$ cat config.mk
export PLATFORM = ihp-sg13g2
export DESIGN_NAME = swd_responder_flat
export DESIGN_NICKNAME = d
export VERILOG_FILES = /design/src/rtl/swd_pkg.sv /design/src/rtl/swd_responder_if.sv /design/src/rtl/swd_edge_sync.sv /design/src/rtl/swd_responder.sv /design/src/flat_wrapper.sv
export SDC_FILE = /design/constraint.sdc
export NUM_CORES = 1
export LEC_CHECK = 0
export BUFFER_PORTS_ARGS = -buffer_cell sg13g2_buf_2
export CELL_PAD_IN_SITES_DETAIL_PLACEMENT = 0
export CELL_PAD_IN_SITES_GLOBAL_PLACEMENT = 1
export CORE_ASPECT_RATIO = 0.6
export CORE_MARGIN = 20
export CORE_UTILIZATION = 53
export DETAILED_ROUTE_END_ITERATION = 8
export PLACE_DENSITY_LB_ADDON = 0.1
export SLEW_MARGIN = 40
export SYNTH_ARGS = -nofsm -noshare
export SYNTH_HDL_FRONTEND = slang
export SYNTH_SLANG_ARGS = --single-unit
export TNS_END_PERCENT = 5
$ cat constraint.sdc
create_clock -name CLK -period 2.29 [get_ports CLK]
set_input_delay 0.5725 -clock CLK [delete_from_list [all_inputs] [get_ports CLK]]
set_output_delay 0.5725 -clock CLK [all_outputs]
set_load 0.02 [all_outputs]
$ cat src/rtl/swd_pkg.sv
`default_nettype none
// ============================================================================
// Module   : swd_pkg
// Purpose  : Shared types and constants for the SWD responder: line-engine
//            state encoding, ACK codes, request bit positions and the
//            request header validity check.
// Ports    : none (package)
// Revision : 1.0  initial release
// ============================================================================
package swd_pkg;

  typedef enum logic [3:0] {
    ST_LOCKOUT  = 4'd0,
    ST_RST_SEEN = 4'd1,
    ST_IDLE     = 4'd2,
    ST_REQ      = 4'd3,
    ST_TRN1     = 4'd4,
    ST_ACK      = 4'd5,
    ST_RDATA    = 4'd6,
    ST_TRN2     = 4'd7,
    ST_WDATA    = 4'd8
  } swd_state_e;

  localparam logic [2:0] ACK_OK    = 3'b001;
  localparam logic [2:0] ACK_WAIT  = 3'b010;
  localparam logic [2:0] ACK_FAULT = 3'b100;

  localparam int LINE_RESET_BITS_DEF = 50;

  // Request header bit positions, in the order they arrive on the wire.
  localparam int REQ_START  = 0;
  localparam int REQ_APNDP  = 1;
  localparam int REQ_RNW    = 2;
  localparam int REQ_A2     = 3;
  localparam int REQ_A3     = 4;
  localparam int REQ_PARITY = 5;
  localparam int REQ_STOP   = 6;
  localparam int REQ_PARK   = 7;

  localparam logic [5:0] REQ_LAST_BIT = 6'd7;
  localparam logic [5:0] DATA_BITS    = 6'd32;

  // Header is good when start=1, APnDP..A3 plus parity has even weight,
  // stop=0 and park=1.
  function automatic logic req_header_ok(input logic [7:0] hdr);
    return hdr[REQ_START]
         & ~(^hdr[REQ_PARITY:REQ_APNDP])
         & ~hdr[REQ_STOP]
         & hdr[REQ_PARK];
  endfunction

endpackage
`default_nettype wire

$ cat src/rtl/swd_responder_if.sv
`default_nettype none
// ============================================================================
// Module   : swd_responder_if
// Purpose  : Register-access strobe interface between the SWD line engine
//            and the DP/AP backend.
// Ports    : REQ_APnDP/REQ_ADDR  latched request target
//            RD_STB/RD_VALID/RD_DATA  read request and returned data
//            WR_STB/WR_DATA  captured write data
//            BUSY/FAULT  backend status that shapes the ACK
//            modport master = line engine, modport slave = backend
// Revision : 1.0  initial release
// ============================================================================
interface swd_responder_if;

  logic        REQ_APnDP;
  logic [1:0]  REQ_ADDR;
  logic        RD_STB;
  logic        RD_VALID;
  logic [31:0] RD_DATA;
  logic        WR_STB;
  logic [31:0] WR_DATA;
  logic        BUSY;
  logic        FAULT;

  modport master (
    output REQ_APnDP, REQ_ADDR, RD_STB, WR_STB, WR_DATA,
    input  RD_VALID, RD_DATA, BUSY, FAULT
  );

  modport slave (
    input  REQ_APnDP, REQ_ADDR, RD_STB, WR_STB, WR_DATA,
    output RD_VALID, RD_DATA, BUSY, FAULT
  );

endinterface
`default_nettype wire

$ cat src/rtl/swd_edge_sync.sv
`default_nettype none
// ============================================================================
// Module   : swd_edge_sync
// Purpose  : Brings the asynchronous SWDCLK and SWDIN into the local clock
//            domain and flags each SWDCLK rising edge with a one-cycle pulse.
// Ports    : clk, rst_n   local clock, async active-low reset
//            swdclk       host SWD clock (async)
//            swdin        SWDIO input (async)
//            clk_rise     one-cycle pulse per SWDCLK rising edge
//            din_sample   synchronised SWDIN, valid when clk_rise is high
// Revision : 1.0  initial release
// ============================================================================
module swd_edge_sync #(
  parameter int SYNC_STAGES = 2
) (
  input  wire  clk,
  input  wire  rst_n,
  input  wire  swdclk,
  input  wire  swdin,
  output logic clk_rise,
  output logic din_sample
);

  // SWDCLK carries one extra flop beyond the synchroniser for edge detect.
  logic [SYNC_STAGES:0]   clk_sync;
  logic [SYNC_STAGES-1:0] din_sync;

  always_ff @(posedge clk or negedge rst_n) begin
    if (!rst_n) begin
      clk_sync <= '0;
      din_sync <= '0;
    end else begin
      clk_sync[0] <= swdclk;
      for (int i = 1; i <= SYNC_STAGES; i++) begin
        clk_sync[i] <= clk_sync[i-1];
      end
      din_sync[0] <= swdin;
      for (int i = 1; i < SYNC_STAGES; i++) begin
        din_sync[i] <= din_sync[i-1];
      end
    end
  end

  // Data and clock travel through equal-depth chains, so the data tap at the
  // same depth as the edge tap reflects SWDIN around the host's rising edge.
  assign clk_rise   = clk_sync[SYNC_STAGES-1] & ~clk_sync[SYNC_STAGES];
  assign din_sample = din_sync[SYNC_STAGES-1];

endmodule
`default_nettype wire

$ cat src/rtl/swd_responder.sv
`default_nettype none
// ============================================================================
// Module   : swd_responder
// Purpose  : SWD target-side line engine. Oversamples SWDCLK, parses 8-bit
//            requests, drives turnaround/ACK/read data, captures write data
//            and hands register accesses to a DP/AP backend.
// Ports    : CLK, PORESETn      local clock (>= 4x SWDCLK), async reset
//            SWDCLK, SWDIN      host clock and SWDIO input (async)
//            SWDOUT, SWDOE      SWDIO output data and drive enable
//            bus                backend strobe interface (master side)
//            LINE_RESET         pulse on line reset detection
//            PROTO_ERR          pulse on bad request header
//            WDATA_ERR          pulse on write-data parity error
// Revision : 1.0  initial release
// ============================================================================
module swd_responder
  import swd_pkg::*;
#(
  parameter int SYNC_STAGES     = 2,
  parameter int LINE_RESET_BITS = LINE_RESET_BITS_DEF
) (
  input  wire            CLK,
  input  wire            PORESETn,
  input  wire            SWDCLK,
  input  wire            SWDIN,
  output logic           SWDOUT,
  output logic           SWDOE,
  swd_responder_if.master bus,
  output logic           LINE_RESET,
  output logic           PROTO_ERR,
  output logic           WDATA_ERR
);

  localparam int LR_W = $clog2(LINE_RESET_BITS + 1);
  localparam logic [LR_W-1:0] LR_MAX  = LR_W'(LINE_RESET_BITS);
  localparam logic [LR_W-1:0] LR_LAST = LR_W'(LINE_RESET_BITS - 1);

  logic rise;
  logic sample;

  swd_edge_sync #(
    .SYNC_STAGES (SYNC_STAGES)
  ) u_edge_sync (
    .clk        (CLK),
    .rst_n      (PORESETn),
    .swdclk     (SWDCLK),
    .swdin      (SWDIN),
    .clk_rise   (rise),
    .din_sample (sample)
  );

  // Registered state and datapath
  swd_state_e       state_q,      state_d;
  logic [5:0]       cnt_q,        cnt_d;
  logic [7:0]       req_bits_q,   req_bits_d;
  logic             is_read_q,    is_read_d;
  logic [2:0]       ack_q,        ack_d;
  logic [31:0]      rdata_q,      rdata_d;
  logic             rd_par_q,     rd_par_d;
  logic [31:0]      wshift_q,     wshift_d;
  logic [LR_W-1:0]  lr_cnt_q,     lr_cnt_d;

  // Registered outputs
  logic             swdout_q,     swdout_d;
  logic             swdoe_q,      swdoe_d;
  logic             rd_stb_q,     rd_stb_d;
  logic             wr_stb_q,     wr_stb_d;
  logic             line_reset_q, line_reset_d;
  logic             proto_err_q,  proto_err_d;
  logic             wdata_err_q,  wdata_err_d;
  logic             req_apndp_q,  req_apndp_d;
  logic [1:0]       req_addr_q,   req_addr_d;
  logic [31:0]      wr_data_q,    wr_data_d;

  // Combinational helpers
  logic             lr_hit;
  logic [7:0]       req_full;
  logic [2:0]       ack_sel;

  always_comb begin
    state_d      = state_q;
    cnt_d        = cnt_q;
    req_bits_d   = req_bits_q;
    is_read_d    = is_read_q;
    ack_d        = ack_q;
    rdata_d      = rdata_q;
    rd_par_d     = rd_par_q;
    wshift_d     = wshift_q;
    lr_cnt_d     = lr_cnt_q;
    swdout_d     = swdout_q;
    swdoe_d      = swdoe_q;
    rd_stb_d     = 1'b0;
    wr_stb_d     = 1'b0;
    line_reset_d = 1'b0;
    proto_err_d  = 1'b0;
    wdata_err_d  = 1'b0;
    req_apndp_d  = req_apndp_q;
    req_addr_d   = req_addr_q;
    wr_data_d    = wr_data_q;
    lr_hit       = 1'b0;

    // Header as it will look once the current sample is shifted in.
    req_full              = req_bits_q;
    req_full[cnt_q[2:0]]  = sample;

    // Response code, evaluated at the first turnaround edge.
    if (bus.FAULT) begin
      ack_sel = ACK_FAULT;
    end else if (bus.BUSY || (is_read_q && !bus.RD_VALID)) begin
      ack_sel = ACK_WAIT;
    end else begin
      ack_sel = ACK_OK;
    end

    // Line-reset run length: only ones seen while the line is not ours count.
    if (swdoe_q) begin
      lr_cnt_d = '0;
    end else if (rise) begin
      if (!sample) begin
        lr_cnt_d = '0;
      end else if (lr_cnt_q != LR_MAX) begin
        lr_cnt_d = lr_cnt_q + 1'b1;
        lr_hit   = (lr_cnt_q == LR_LAST);
      end
    end

    if (rise) begin
      if (lr_hit) begin
        // Line reset wins over whatever the non-driving state was doing.
        line_reset_d = 1'b1;
        state_d      = ST_RST_SEEN;
        cnt_d        = '0;
      end else begin
        unique case (state_q)
          ST_LOCKOUT: begin
            state_d = ST_LOCKOUT;
          end

          ST_RST_SEEN: begin
            if (!sample) begin
              state_d = ST_IDLE;
            end
          end

          ST_IDLE: begin
            if (sample) begin
              req_bits_d = 8'b0000_0001;
              cnt_d      = 6'd1;
              state_d    = ST_REQ;
            end
          end

          ST_REQ: begin
            req_bits_d = req_full;
            if (cnt_q == REQ_LAST_BIT) begin
              if (req_header_ok(req_full)) begin
                req_apndp_d = req_full[REQ_APNDP];
                req_addr_d  = {req_full[REQ_A3], req_full[REQ_A2]};
                is_read_d   = req_full[REQ_RNW];
                rd_stb_d    = req_full[REQ_RNW];
                state_d     = ST_TRN1;
              end else begin
                proto_err_d = 1'b1;
                state_d     = ST_LOCKOUT;
              end
            end else begin
              cnt_d = cnt_q + 6'd1;
            end
          end

          ST_TRN1: begin
            ack_d    = ack_sel;
            swdoe_d  = 1'b1;
            swdout_d = ack_sel[0];
            cnt_d    = 6'd1;
            if (is_read_q && (ack_sel == ACK_OK)) begin
              rdata_d  = bus.RD_DATA;
              rd_par_d = ^bus.RD_DATA;
            end
            state_d  = ST_ACK;
          end

          ST_ACK: begin
            if (cnt_q == 6'd1) begin
              swdout_d = ack_q[1];
              cnt_d    = 6'd2;
            end else if (cnt_q == 6'd2) begin
              swdout_d = ack_q[2];
              cnt_d    = 6'd3;
            end else if (is_read_q && (ack_q == ACK_OK)) begin
              swdout_d = rdata_q[0];
              rdata_d  = {1'b0, rdata_q[31:1]};
              cnt_d    = 6'd1;
              state_d  = ST_RDATA;
            end else begin
              swdoe_d  = 1'b0;
              swdout_d = 1'b0;
              state_d  = ST_TRN2;
            end
          end

          ST_RDATA: begin
            // rdata_q is shifted right each bit so bit 0 is always next.
            if (cnt_q < DATA_BITS) begin
              swdout_d = rdata_q[0];
              rdata_d  = {1'b0, rdata_q[31:1]};
              cnt_d    = cnt_q + 6'd1;
            end else if (cnt_q == DATA_BITS) begin
              swdout_d = rd_par_q;
              cnt_d    = cnt_q + 6'd1;
            end else begin
              swdoe_d  = 1'b0;
              swdout_d = 1'b0;
              state_d  = ST_TRN2;
            end
          end

          ST_TRN2: begin
            if (!is_read_q && (ack_q == ACK_OK)) begin
              cnt_d   = '0;
              state_d = ST_WDATA;
            end else begin
              state_d = ST_IDLE;
            end
          end

          ST_WDATA: begin
            if (cnt_q < DATA_BITS) begin
              wshift_d = {sample, wshift_q[31:1]};
              cnt_d    = cnt_q + 6'd1;
            end else begin
              if ((^wshift_q) == sample) begin
                wr_data_d = wshift_q;
                wr_stb_d  = 1'b1;
              end else begin
                wdata_err_d = 1'b1;
              end
              state_d = ST_IDLE;
            end
          end

          default: begin
            swdoe_d = 1'b0;
            state_d = ST_LOCKOUT;
          end
        endcase
      end
    end
  end

  always_ff @(posedge CLK or negedge PORESETn) begin
    if (!PORESETn) begin
      state_q      <= ST_LOCKOUT;
      cnt_q        <= '0;
      req_bits_q   <= '0;
      is_read_q    <= 1'b0;
      ack_q        <= '0;
      rdata_q      <= '0;
      rd_par_q     <= 1'b0;
      wshift_q     <= '0;
      lr_cnt_q     <= '0;
      swdout_q     <= 1'b0;
      swdoe_q      <= 1'b0;
      rd_stb_q     <= 1'b0;
      wr_stb_q     <= 1'b0;
      line_reset_q <= 1'b0;
      proto_err_q  <= 1'b0;
      wdata_err_q  <= 1'b0;
      req_apndp_q  <= 1'b0;
      req_addr_q   <= '0;
      wr_data_q    <= '0;
    end else begin
      state_q      <= state_d;
      cnt_q        <= cnt_d;
      req_bits_q   <= req_bits_d;
      is_read_q    <= is_read_d;
      ack_q        <= ack_d;
      rdata_q      <= rdata_d;
      rd_par_q     <= rd_par_d;
      wshift_q     <= wshift_d;
      lr_cnt_q     <= lr_cnt_d;
      swdout_q     <= swdout_d;
      swdoe_q      <= swdoe_d;
      rd_stb_q     <= rd_stb_d;
      wr_stb_q     <= wr_stb_d;
      line_reset_q <= line_reset_d;
      proto_err_q  <= proto_err_d;
      wdata_err_q  <= wdata_err_d;
      req_apndp_q  <= req_apndp_d;
      req_addr_q   <= req_addr_d;
      wr_data_q    <= wr_data_d;
    end
  end

  assign SWDOUT        = swdout_q;
  assign SWDOE         = swdoe_q;
  assign LINE_RESET    = line_reset_q;
  assign PROTO_ERR     = proto_err_q;
  assign WDATA_ERR     = wdata_err_q;
  assign bus.REQ_APnDP = req_apndp_q;
  assign bus.REQ_ADDR  = req_addr_q;
  assign bus.RD_STB    = rd_stb_q;
  assign bus.WR_STB    = wr_stb_q;
  assign bus.WR_DATA   = wr_data_q;

endmodule
`default_nettype wire

$ cat src/flat_wrapper.sv
// flat-port wrapper written by rule: the top's interface ports become plain ports
module swd_responder_flat import swd_pkg::*;
#(
  parameter int SYNC_STAGES     = 2,
  parameter int LINE_RESET_BITS = LINE_RESET_BITS_DEF
)
  (CLK, PORESETn, SWDCLK, SWDIN, SWDOUT, SWDOE, LINE_RESET, PROTO_ERR, WDATA_ERR, bus_REQ_APnDP, bus_REQ_ADDR, bus_RD_STB, bus_WR_STB, bus_WR_DATA, bus_RD_VALID, bus_RD_DATA, bus_BUSY, bus_FAULT);
  swd_responder_if bus_i ();
  input  wire CLK;
  input  wire PORESETn;
  input  wire SWDCLK;
  input  wire SWDIN;
  output logic SWDOUT;
  output logic SWDOE;
  output logic LINE_RESET;
  output logic PROTO_ERR;
  output logic WDATA_ERR;
  output wire logic [$bits(bus_i.REQ_APnDP)-1:0] bus_REQ_APnDP;
  output wire logic [$bits(bus_i.REQ_ADDR)-1:0] bus_REQ_ADDR;
  output wire logic [$bits(bus_i.RD_STB)-1:0] bus_RD_STB;
  output wire logic [$bits(bus_i.WR_STB)-1:0] bus_WR_STB;
  output wire logic [$bits(bus_i.WR_DATA)-1:0] bus_WR_DATA;
  input wire logic [$bits(bus_i.RD_VALID)-1:0] bus_RD_VALID;
  input wire logic [$bits(bus_i.RD_DATA)-1:0] bus_RD_DATA;
  input wire logic [$bits(bus_i.BUSY)-1:0] bus_BUSY;
  input wire logic [$bits(bus_i.FAULT)-1:0] bus_FAULT;
  assign bus_REQ_APnDP = bus_i.REQ_APnDP;
  assign bus_REQ_ADDR = bus_i.REQ_ADDR;
  assign bus_RD_STB = bus_i.RD_STB;
  assign bus_WR_STB = bus_i.WR_STB;
  assign bus_WR_DATA = bus_i.WR_DATA;
  assign bus_i.RD_VALID = bus_RD_VALID;
  assign bus_i.RD_DATA = bus_RD_DATA;
  assign bus_i.BUSY = bus_BUSY;
  assign bus_i.FAULT = bus_FAULT;
  swd_responder #(.SYNC_STAGES(SYNC_STAGES), .LINE_RESET_BITS(LINE_RESET_BITS)) u_core (.CLK(CLK), .PORESETn(PORESETn), .SWDCLK(SWDCLK), .SWDIN(SWDIN), .SWDOUT(SWDOUT), .SWDOE(SWDOE), .bus(bus_i), .LINE_RESET(LINE_RESET), .PROTO_ERR(PROTO_ERR), .WDATA_ERR(WDATA_ERR));
endmodule
==> results of run 1 <==
[sequential cells by signal (all words and copies together) (netlist names)]
register and count:
u_core.LINE_RESET 1, u_core.PROTO_ERR 1, u_core.SWDOE 1, u_core.SWDOUT 1, u_core.WDATA_ERR 1, u_core.ack_q 3, u_core.bus.RD_STB 1, u_core.bus.REQ_ADDR 2
u_core.bus.REQ_APnDP 1, u_core.bus.WR_DATA 32, u_core.bus.WR_STB 1, u_core.cnt_q 6, u_core.is_read_q 1, u_core.lr_cnt_q 6, u_core.rd_par_q 1, u_core.rdata_q 32
u_core.req_bits_q 8, u_core.state_q 4, u_core.u_edge_sync.clk_sync 3, u_core.u_edge_sync.din_sync 2, u_core.wshift_q 32
[layer usage]
metal	GRT usage	wire length, microns	vias up
Metal3	0.155	12300	85
Metal4	0	388	6
Metal2	0.178	11500	2325
Metal1	-	-	2646
Metal5	0	11	-
[logic make-up (layout without fill, tap and decap cells)]
kind of cell,after synthesis,after routing,synth area share
muxes,142,142,0.194
buffers and inverters,59,226,0.0509
and+or+nand+nor,139,139,0.0962
xor gates and xnor gates,69,69,0.0755
DFF,140,140,0.517
AOI/OAI and AO/OA,90,90,0.0659
[metrics by stage]
step	instances	hold slack, ps	util
after global routing	806	194	0.647
after CTS	806	195	0.647
after detailed placement	745	184	0.581
after floorplan	639	184	-
final	806	194	0.647
after global placement	745	185	0.581
[where the power goes]
part	internal (mW)	switching [mW]
clock	2.08	0.903
combinational	0.114	0.125
sequential	3.34	0.0256
[final timing paths]
path | from | cells after the start | endpoint | slack, ps
max reg2reg | u_core.u_edge_sync.din_sync[1]$_DFF_PN0_ | 8 | u_core.bus.WR_DATA[0]$_DFFE_PN0P_ | 340
max in group asynchronous | PORESETn | 3 | u_core.rdata_q[5]$_DFFE_PN0P_ | 1220
min in group asynchronous | PORESETn | 2 | u_core.bus.WR_DATA[15]$_DFFE_PN0P_ | 650
min reg2reg | u_core.u_edge_sync.din_sync[0]$_DFF_PN0_ | 0 | u_core.u_edge_sync.din_sync[1]$_DFF_PN0_ | 190
min | u_core.u_edge_sync.din_sync[0]$_DFF_PN0_ | 0 | u_core.u_edge_sync.din_sync[1]$_DFF_PN0_ | 190
max | u_core.u_edge_sync.din_sync[1]$_DFF_PN0_ | 8 | u_core.bus.WR_DATA[0]$_DFFE_PN0P_ | 340
[synthesized netlist by cell type (all sizes together)]
master,count
and4,2
nor2b,15
and3,3
a21oi,20
dfrbpq,140
nor2,28
xor2,9
nor3,15
nand3b,3
nand2,22
and2,9
nand4,3
mux2,142
nor4,6
a221oi,6
or2,4
inv,20
nand2b,16
a21o,4
xnor2,60
nand3,13
buf,39
o21ai,54
a22oi,6
[critical path: cells and delay by family (launching register included)]
kind	cells	cell delay (ps)
flops	1	280
mux	2	440
simple gates	5	810
buf+inv	1	280
[cell type report]
cell class / count / share of cell area
repair buffers: 145 / 0.0775
multi-input cells: 440 / 0.370
flip-flops and latches: 140 / 0.443
clock buffers: 49 / 0.0972
inverters: 20 / 0.00716
clock inverters: 12 / 0.00422
==> results.yml, run 1 <==
status:
  status: "finished, violations left"
  violations: "fanout limit"
timing:
  worst_slack_ps: 345
  min_period_ps: 1950
  final-setup-viol-count: 0
  finalCritPeriodShare: 0.849
  clock_skew_ps: 12.5
  tightest_slew_ps: 386
  max_freq_mhz: 514
  relSlewSlack: 0.846
  hold_viol: 0
  finalMaxSlewViolations: 0
  rsz0062_at_grt: "false"
  drv_fanout: 1
  final.setup.tns_ps: 0
global_routing:
  antenna_found_initial: 0
  grt_pass1_wl_mm: 37.7
  grt_overflow_total: 0
  first_global_vias: 5606
  grt_max_degree: 17
  grt_usage: 0.0827
floorplan:
  initial_utilization: 0.555
  die_y_microns: 163
  core_area_sq_um: 23900
  io_pins: 81
  die_w_microns: 244
  rows: 31
  die_area_sq_um: 39700
  nWellTaps: 0
routing:
  drtIter0Drc: 156
  routed_wl_mm: 24.2
  drcViolationCount: 0
  ant_nets: 0
  wire_per_inst_microns: 30.0
  vias: 5062
  first_pass_iters: 4
  vias_per_cell: 6.28
cts:
  clock_latency_ps: 370
  numCtsBuffers: 49
  cts-root-buf: "buf_8"
  clock_path_buffers: 3
  post_cts_resized: 0
  ctsHoldBuffers: 0
  postCtsSetupRepairBufs: 0
  htree_levels: 5
  tritoncts: "built"
  path_clk_slew_ps: 30
  numClockSinks: 140
critical_path:
  required_ps: 2540
  slowest_stage: "dfrbpq_1"
  worstSetupPathType: "flop to flop"
  slowest_delay_ps: 280
  critPathMaxFanout: 8
  worstSetupEndpointType: "flop"
  cp-start-kind: "flop"
  crit_path_cell_trace: "nand2b_1, nor4_2, nor2_2, nand3_1, nand2b_1, mux2_1, buf_1, mux2_1"
  cp_data_arrival_time_ps: 2190
yosys:
  yosys.area.top_type_share: 0.517
  ys_ff_latch: 140
  synth_area_sq_um: 13300
  postSynthAreaPerCell_sq_um: 20.8
  synth_cells: 639
  ys_types: 35
  yosysWarnings: 1
  synth.area.top_cells: "dfrbpq_1 52%, mux2_1 19%, xnor2_1 6.6%"
  ys_seq_area_frac: 0.517
  syn_nets: 678
  yosys.area.top_type: "dfrbpq_1"
place:
  port_buffers: 80
  place_ws_ps: 353
  gp_congestion: 0.502
  hpwl_mm: 18.6
  dpl_cell_area_sq_um: 13900
finish:
  final_cell_mix: "141 x mux2_1, 140 x dfrbpq_1, 81 x buf_2"
  final_common_cell: "mux2_1"
  nets: 835
  seqCellArea_sq_um: 6860
  syn_to_final_growth_pct: 16.6
  drive_above_1_share: 0.175
  antennaDiodeCount: 0
  multi_input_area_sq_um: 5730
  nFillCells: 1115
  design_area_sq_um: 15500
power_and_ir_drop:
  leakagePower_nw: 647
  power_mw: 6.59
  ir_worst_vdd_v: 0.0114
  power.density_nw_per_um2: 426
job:
  maxCapViolations: 0
min_path:
  hold_path_class: "flop to flop"
No activity file was read; power rests on OpenSTA's default activity.
==> run 2: changes to the inputs <==
CORE_UTILIZATION = 44   (was 53)
clock period = 1.6 ns   (was 2.29 ns; I/O delays follow)
==> run 2 against run 1 <==
  * The run still ends with fanout limit unresolved
  * Clock skew about the same
  * Critical path depth did not move
  * Hold slack worse by 72 ps
  * Sequential share of layout area shrank 1.9 points
  * Count of clock-buffer cells in the layout unchanged
  * Sequential cell count did not move
  * Routed wire length up 3.6%
  * Total power is 44% higher
  * First-iteration DRC count decreased by 15%
  * Core utilization fell by 8.4 points
  * Global-route usage fell by 0.92 points
  * Critical path type unchanged
==> results.yml, run 2 (synthesis gave the netlist of run 1 again) <==
timing:
  drv_fanout: 1
  max_freq_mhz: 654
  whs_ps: 121
  final-setup-viol-count: 0
  finalCritPeriodShare: 0.956
  tightest_slew_ps: 330
  rsz0062_at_grt: "true"
  clock_skew_ps: 12.3
  min_period_ps: 1530
  relSlewSlack: 0.868
  finalMaxSlewViolations: 0
  final.setup.tns_ps: 0
  hold_viol: 0
place:
  dp.cells: 816
  port_buffers: 80
  gp_congestion: 0.490
  hpwl_mm: 19.4
min_path:
  whs_path_depth: 1
  hold_path_class: "primary input to flop"
cts:
  clock_latency_ps: 370
  numClockSinks: 140
  cts-root-buf: "buf_8"
  clock_path_buffers: 3
  path_clk_slew_ps: 30
  tritoncts: "built"
  numCtsBuffers: 49
  ctsHoldBuffers: 0
  htree_levels: 5
routing:
  wl_metal4_microns: 143
  first_pass_iters: 6
  vias_per_cell: 6.00
  vias: 5274
  wl_metal3_mm: 12.9
  drtIter0Drc: 132
  routed_wl_mm: 25.0
  dr.max_layer_used: "Metal4"
  drcViolationCount: 0
  wire_per_inst_microns: 28.5
  ant_nets: 0
  wl_metal2_mm: 12.0
critical_path:
  cp-start-kind: "flop"
  required_ps: 1860
  r2r_slack_ps: 70
  r2r.worst_path.cells: 8
  slowest_stage: "mux2_2"
  cp_data_arrival_time_ps: 1790
  crit_path_frequent_cell: "xnor2_1"
  slowest_delay_ps: 290
  worstSetupPathType: "flop to flop"
  worstSetupEndpointType: "flop"
  crit_path_cell_trace: "xnor2_1, xnor2_1, xnor2_1, xnor2_1, xnor2_1, mux2_2, buf_1, mux2_1"
  critPathMaxFanout: 7
floorplan:
  rows: 34
  core_area_sq_um: 28700
  nWellTaps: 0
  initial_utilization: 0.461
  die_y_microns: 174
  die_w_microns: 264
  io_pins: 81
  die_area_sq_um: 46100
finish:
  final_cell_mix: "140 x mux2_1, 136 x dfrbpq_1, 113 x buf_1"
  drive_above_1_share: 0.196
  final_util: 0.563
  nFillCells: 1474
  syn_to_final_growth_pct: 22.1
  final_common_cell: "mux2_1"
  final_cell_count_no_fill: 879
  nets: 908
  antennaDiodeCount: 0
job:
  maxCapViolations: 0
global_routing:
  first_global_vias: 5817
  grt_usage: 0.0736
  grt_pass1_wl_mm: 39.5
  antenna_found_initial: 0
  grt_overflow_total: 0
  grt_max_degree: 17
power_and_ir_drop:
  power.density_nw_per_um2: 584
  power_mw: 9.46
  ir_worst_vdd_v: 0.0105
  leakagePower_nw: 912
status:
  violations: "fanout limit"
  status: "finished, violations left"
run 2: cell count changes in the layout (fill, tap and decap cells not counted), sizes merged:
cell  change
buf      +73
run 2: cell type report:
class	count	area [sq um]	share of cell area
Multi-Input combinational cell	440	5740	0.354
Timing Repair Buffer	218	1910	0.118
Clock inverter	12	65.3	0.00403
Inverter	20	112	0.00695
Sequential cell	140	6870	0.424
Clock buffer	49	1500	0.0929
run 2: worst max-delay path, delay by kind of cell (launching register included):
| kind | cells | cell delay [ps] |
|---|---|---|
| XOR/XNOR | 5 | 660 |
| multiplexers | 2 | 430 |
| buffers and inverters | 1 | 130 |
| flip-flops | 1 | 190 |
run 2: per-stage QoR:
step | area, sq um | setup WS, ps
2_1_floorplan | 13300 | 153
3_3_place_gp | 14600 | -3.22
3_5_place_dp | 14600 | -61.4
4_1_cts | 16100 | 3.73
5_1_grt | 16200 | -80.1
6_report | 16200 | 70.7
run 2: routing by layer:
metal | GRT usage | vias up
Metal3 | 0.139 | 41
Metal5 | 0 | -
Metal2 | 0.156 | 2423
Metal1 | - | 2810
Metal4 | 0 | 0
run 2: path summary, 6_finish.rpt:
kind / from / to
min reg2reg: u_core.u_edge_sync.clk_sync[0]$_DFF_PN0_ / u_core.u_edge_sync.clk_sync[1]$_DFF_PN0_
max in group asynchronous: PORESETn / u_core.bus.WR_DATA[7]$_DFFE_PN0P_
min: SWDIN / u_core.u_edge_sync.din_sync[0]$_DFF_PN0_
max: u_core.wshift_q[10]$_DFFE_PN0P_ / u_core.bus.WR_DATA[29]$_DFFE_PN0P_
min in group asynchronous: PORESETn / u_core.rdata_q[29]$_DFFE_PN0P_
max reg2reg: u_core.wshift_q[10]$_DFFE_PN0P_ / u_core.bus.WR_DATA[29]$_DFFE_PN0P_
run 2: what timing repair did:
item / in CTS / in global routing
resized for setup: 2 / 9
pin swaps: 0 / 7
setup buffers: 0 / 2
setup endpoints to repair: 34 / 54
run 2: power by group:
part           total (mW)  internal [mW]  switching (mW)
combinational       0.361          0.174           0.187
sequential           4.80           4.78          0.0240
clock                4.30           2.98            1.31
==> run 3: changes to the inputs <==
PLACE_DENSITY = 0.78   (was unset)
PLACE_DENSITY_LB_ADDON = unset   (was 0.1)
==> run 3 against run 2 <==
  * Fmax is 4.5% lower
  * Largest cell class unchanged
  * Via count is 2.0% higher
  * Critical path type unchanged
  * Die area stayed put
  * First-iteration DRC count is 52% higher
  * Sequential share of layout area is 0.057 points lower
  * The flow finishes with violations (fanout limit, setup timing)
  * Register-to-register slack worse by 70 ps
==> results.yml, run 3 (synthesis gave the netlist of run 1 again) <==
routing:
  wire_per_inst_microns: 28.8
  ant_nets: 0
  dr.max_layer_used: "Metal5"
  wl_metal3_mm: 12.0
  first_pass_iters: 4
  drtIter0Drc: 200
  wl_metal4_microns: 480
  drcViolationCount: 0
  routed_wl_mm: 25.1
  wl_metal2_mm: 12.6
  vias_per_cell: 6.19
  vias: 5382
finish:
  antennaDiodeCount: 0
  drive_above_1_share: 0.211
  final_cell_mix: "141 x mux2_1, 133 x dfrbpq_1, 100 x buf_2"
  syn_to_final_growth_pct: 22.4
  final_cell_count_no_fill: 869
  final_common_cell: "mux2_1"
  final_util: 0.565
  design_area_sq_um: 16200
  nets: 898
  nFillCells: 1471
floorplan:
  die_area_sq_um: 46100
  die_w_microns: 264
  io_pins: 81
  die_y_microns: 174
  initial_utilization: 0.461
  core_area_sq_um: 28700
  nWellTaps: 0
  rows: 34
power_and_ir_drop:
  power.density_nw_per_um2: 580
  ir_worst_vdd_v: 0.00631
  leakagePower_nw: 911
timing:
  max_freq_mhz: 624
  rsz0062_at_grt: "true"
  clock_skew_ps: 6.91
  tightest_slew_ps: 326
  final-setup-viol-count: 2
  finalMaxSlewViolations: 0
  worst_slack_ps: -1.67
  drv_fanout: 1
  final.setup.tns_ps: -2.12
  relSlewSlack: 0.870
  hold_viol: 0
  min_period_ps: 1600
  finalCritPeriodShare: 1.00
cts:
  clock_path_buffers: 3
  htree_levels: 5
  clock_latency_ps: 370
  tritoncts: "built"
  numClockSinks: 140
  path_clk_slew_ps: 30
  cts-root-buf: "buf_8"
  numCtsBuffers: 49
job:
  maxCapViolations: 0
critical_path:
  worstSetupPathType: "flop to flop"
  cp_data_arrival_time_ps: 1840
  worstSetupEndpointType: "flop"
  required_ps: 1840
  cp-start-kind: "flop"
  r2r_slack_ps: -2
  critPathMaxFanout: 8
global_routing:
  grt_pass1_wl_mm: 39.2
  grt_max_degree: 17
  first_global_vias: 5938
  antenna_found_initial: 0
  grt_usage: 0.0719
  grt_overflow_total: 0
place:
  dp.cells: 799
  place_ws_ps: -0.376
  port_buffers: 80
  gp_congestion: 0.485
  dpl_cell_area_sq_um: 14500
  hpwl_mm: 19.3
status:
  status: "finished, violations left"
  violations: "fanout limit, setup timing"
min_path:
  hold_path_class: "primary input to flop"
==> run 3: cell count changes in the layout (fill, tap and decap cells not counted), moves of 2 or more <==
cell / delta
dfrbpq_2: +3
buf_1: -20
buf_2: +7
dfrbpq_1: -3
buf_16: +2
==> run 3: through the flow <==
step	power (mW)	hold WS (ps)
floorplan	5.04	184
global route	9.67	91.7
detailed placement	5.20	184
finish	9.42	124
global placement	5.19	186
CTS	9.46	105
==> run 3: critical path, cell delays in order, from the launching register on <==
cell	delay, ps
dfrbpq_2	200
xnor2_1	100
xnor2_1	200
xnor2_1	150
xnor2_1	120
xnor2_1	140
mux2_1	220
buf_8	120
buf_16	90
mux2_1	130
==> run 3: final timing paths <==
check | end | from | depth (start not counted)
worst max-delay path | u_core.bus.WR_DATA[4]$_DFFE_PN0P_ | u_core.wshift_q[10]$_DFFE_PN0P_ | 9
worst min-delay path | u_core.u_edge_sync.clk_sync[0]$_DFF_PN0_ | SWDCLK | 1
worst max register to register | u_core.bus.WR_DATA[4]$_DFFE_PN0P_ | u_core.wshift_q[10]$_DFFE_PN0P_ | 9
worst min register to register | u_core.u_edge_sync.clk_sync[1]$_DFF_PN0_ | u_core.u_edge_sync.clk_sync[0]$_DFF_PN0_ | 0
max in group asynchronous | u_core.bus.WR_DATA[11]$_DFFE_PN0P_ | PORESETn | 4
min in group asynchronous | u_core.wshift_q[3]$_DFFE_PN0P_ | PORESETn | 2
==> run 3: repair_timing <==
action                     in CTS  in global routing
hold endpoints to repair        0                  0
setup endpoints to repair       8                 35
hold buffers                    0                  0
setup buffers                   1                  8
resized for setup               0                 12
pin swaps                       4                  8
==> run 3: power breakdown <==
part | internal [mW] | switching [mW]
combinational | 0.171 | 0.178
sequential | 4.78 | 0.0347
clock | 2.98 | 1.27
total | 7.93 | 1.48
==> run 3: routing by layer <==
layer / up-vias / track usage
Metal1: 2787 / -
Metal2: 2489 / 0.162
Metal3: 103 / 0.129
Metal4: 3 / 0
Metal5: - / 0
==> run 3: final cells by class <==
| type | instances | area [sq um] | share of cell area |
|---|---|---|---|
| clock buffer | 49 | 1500 | 0.0927 |
| timing repair buffer | 208 | 1940 | 0.120 |
| sequential | 140 | 6870 | 0.423 |
| clock inverter | 12 | 65.3 | 0.00402 |
| multi-input combinational | 440 | 5740 | 0.353 |
| inverter | 20 | 111 | 0.00682 |
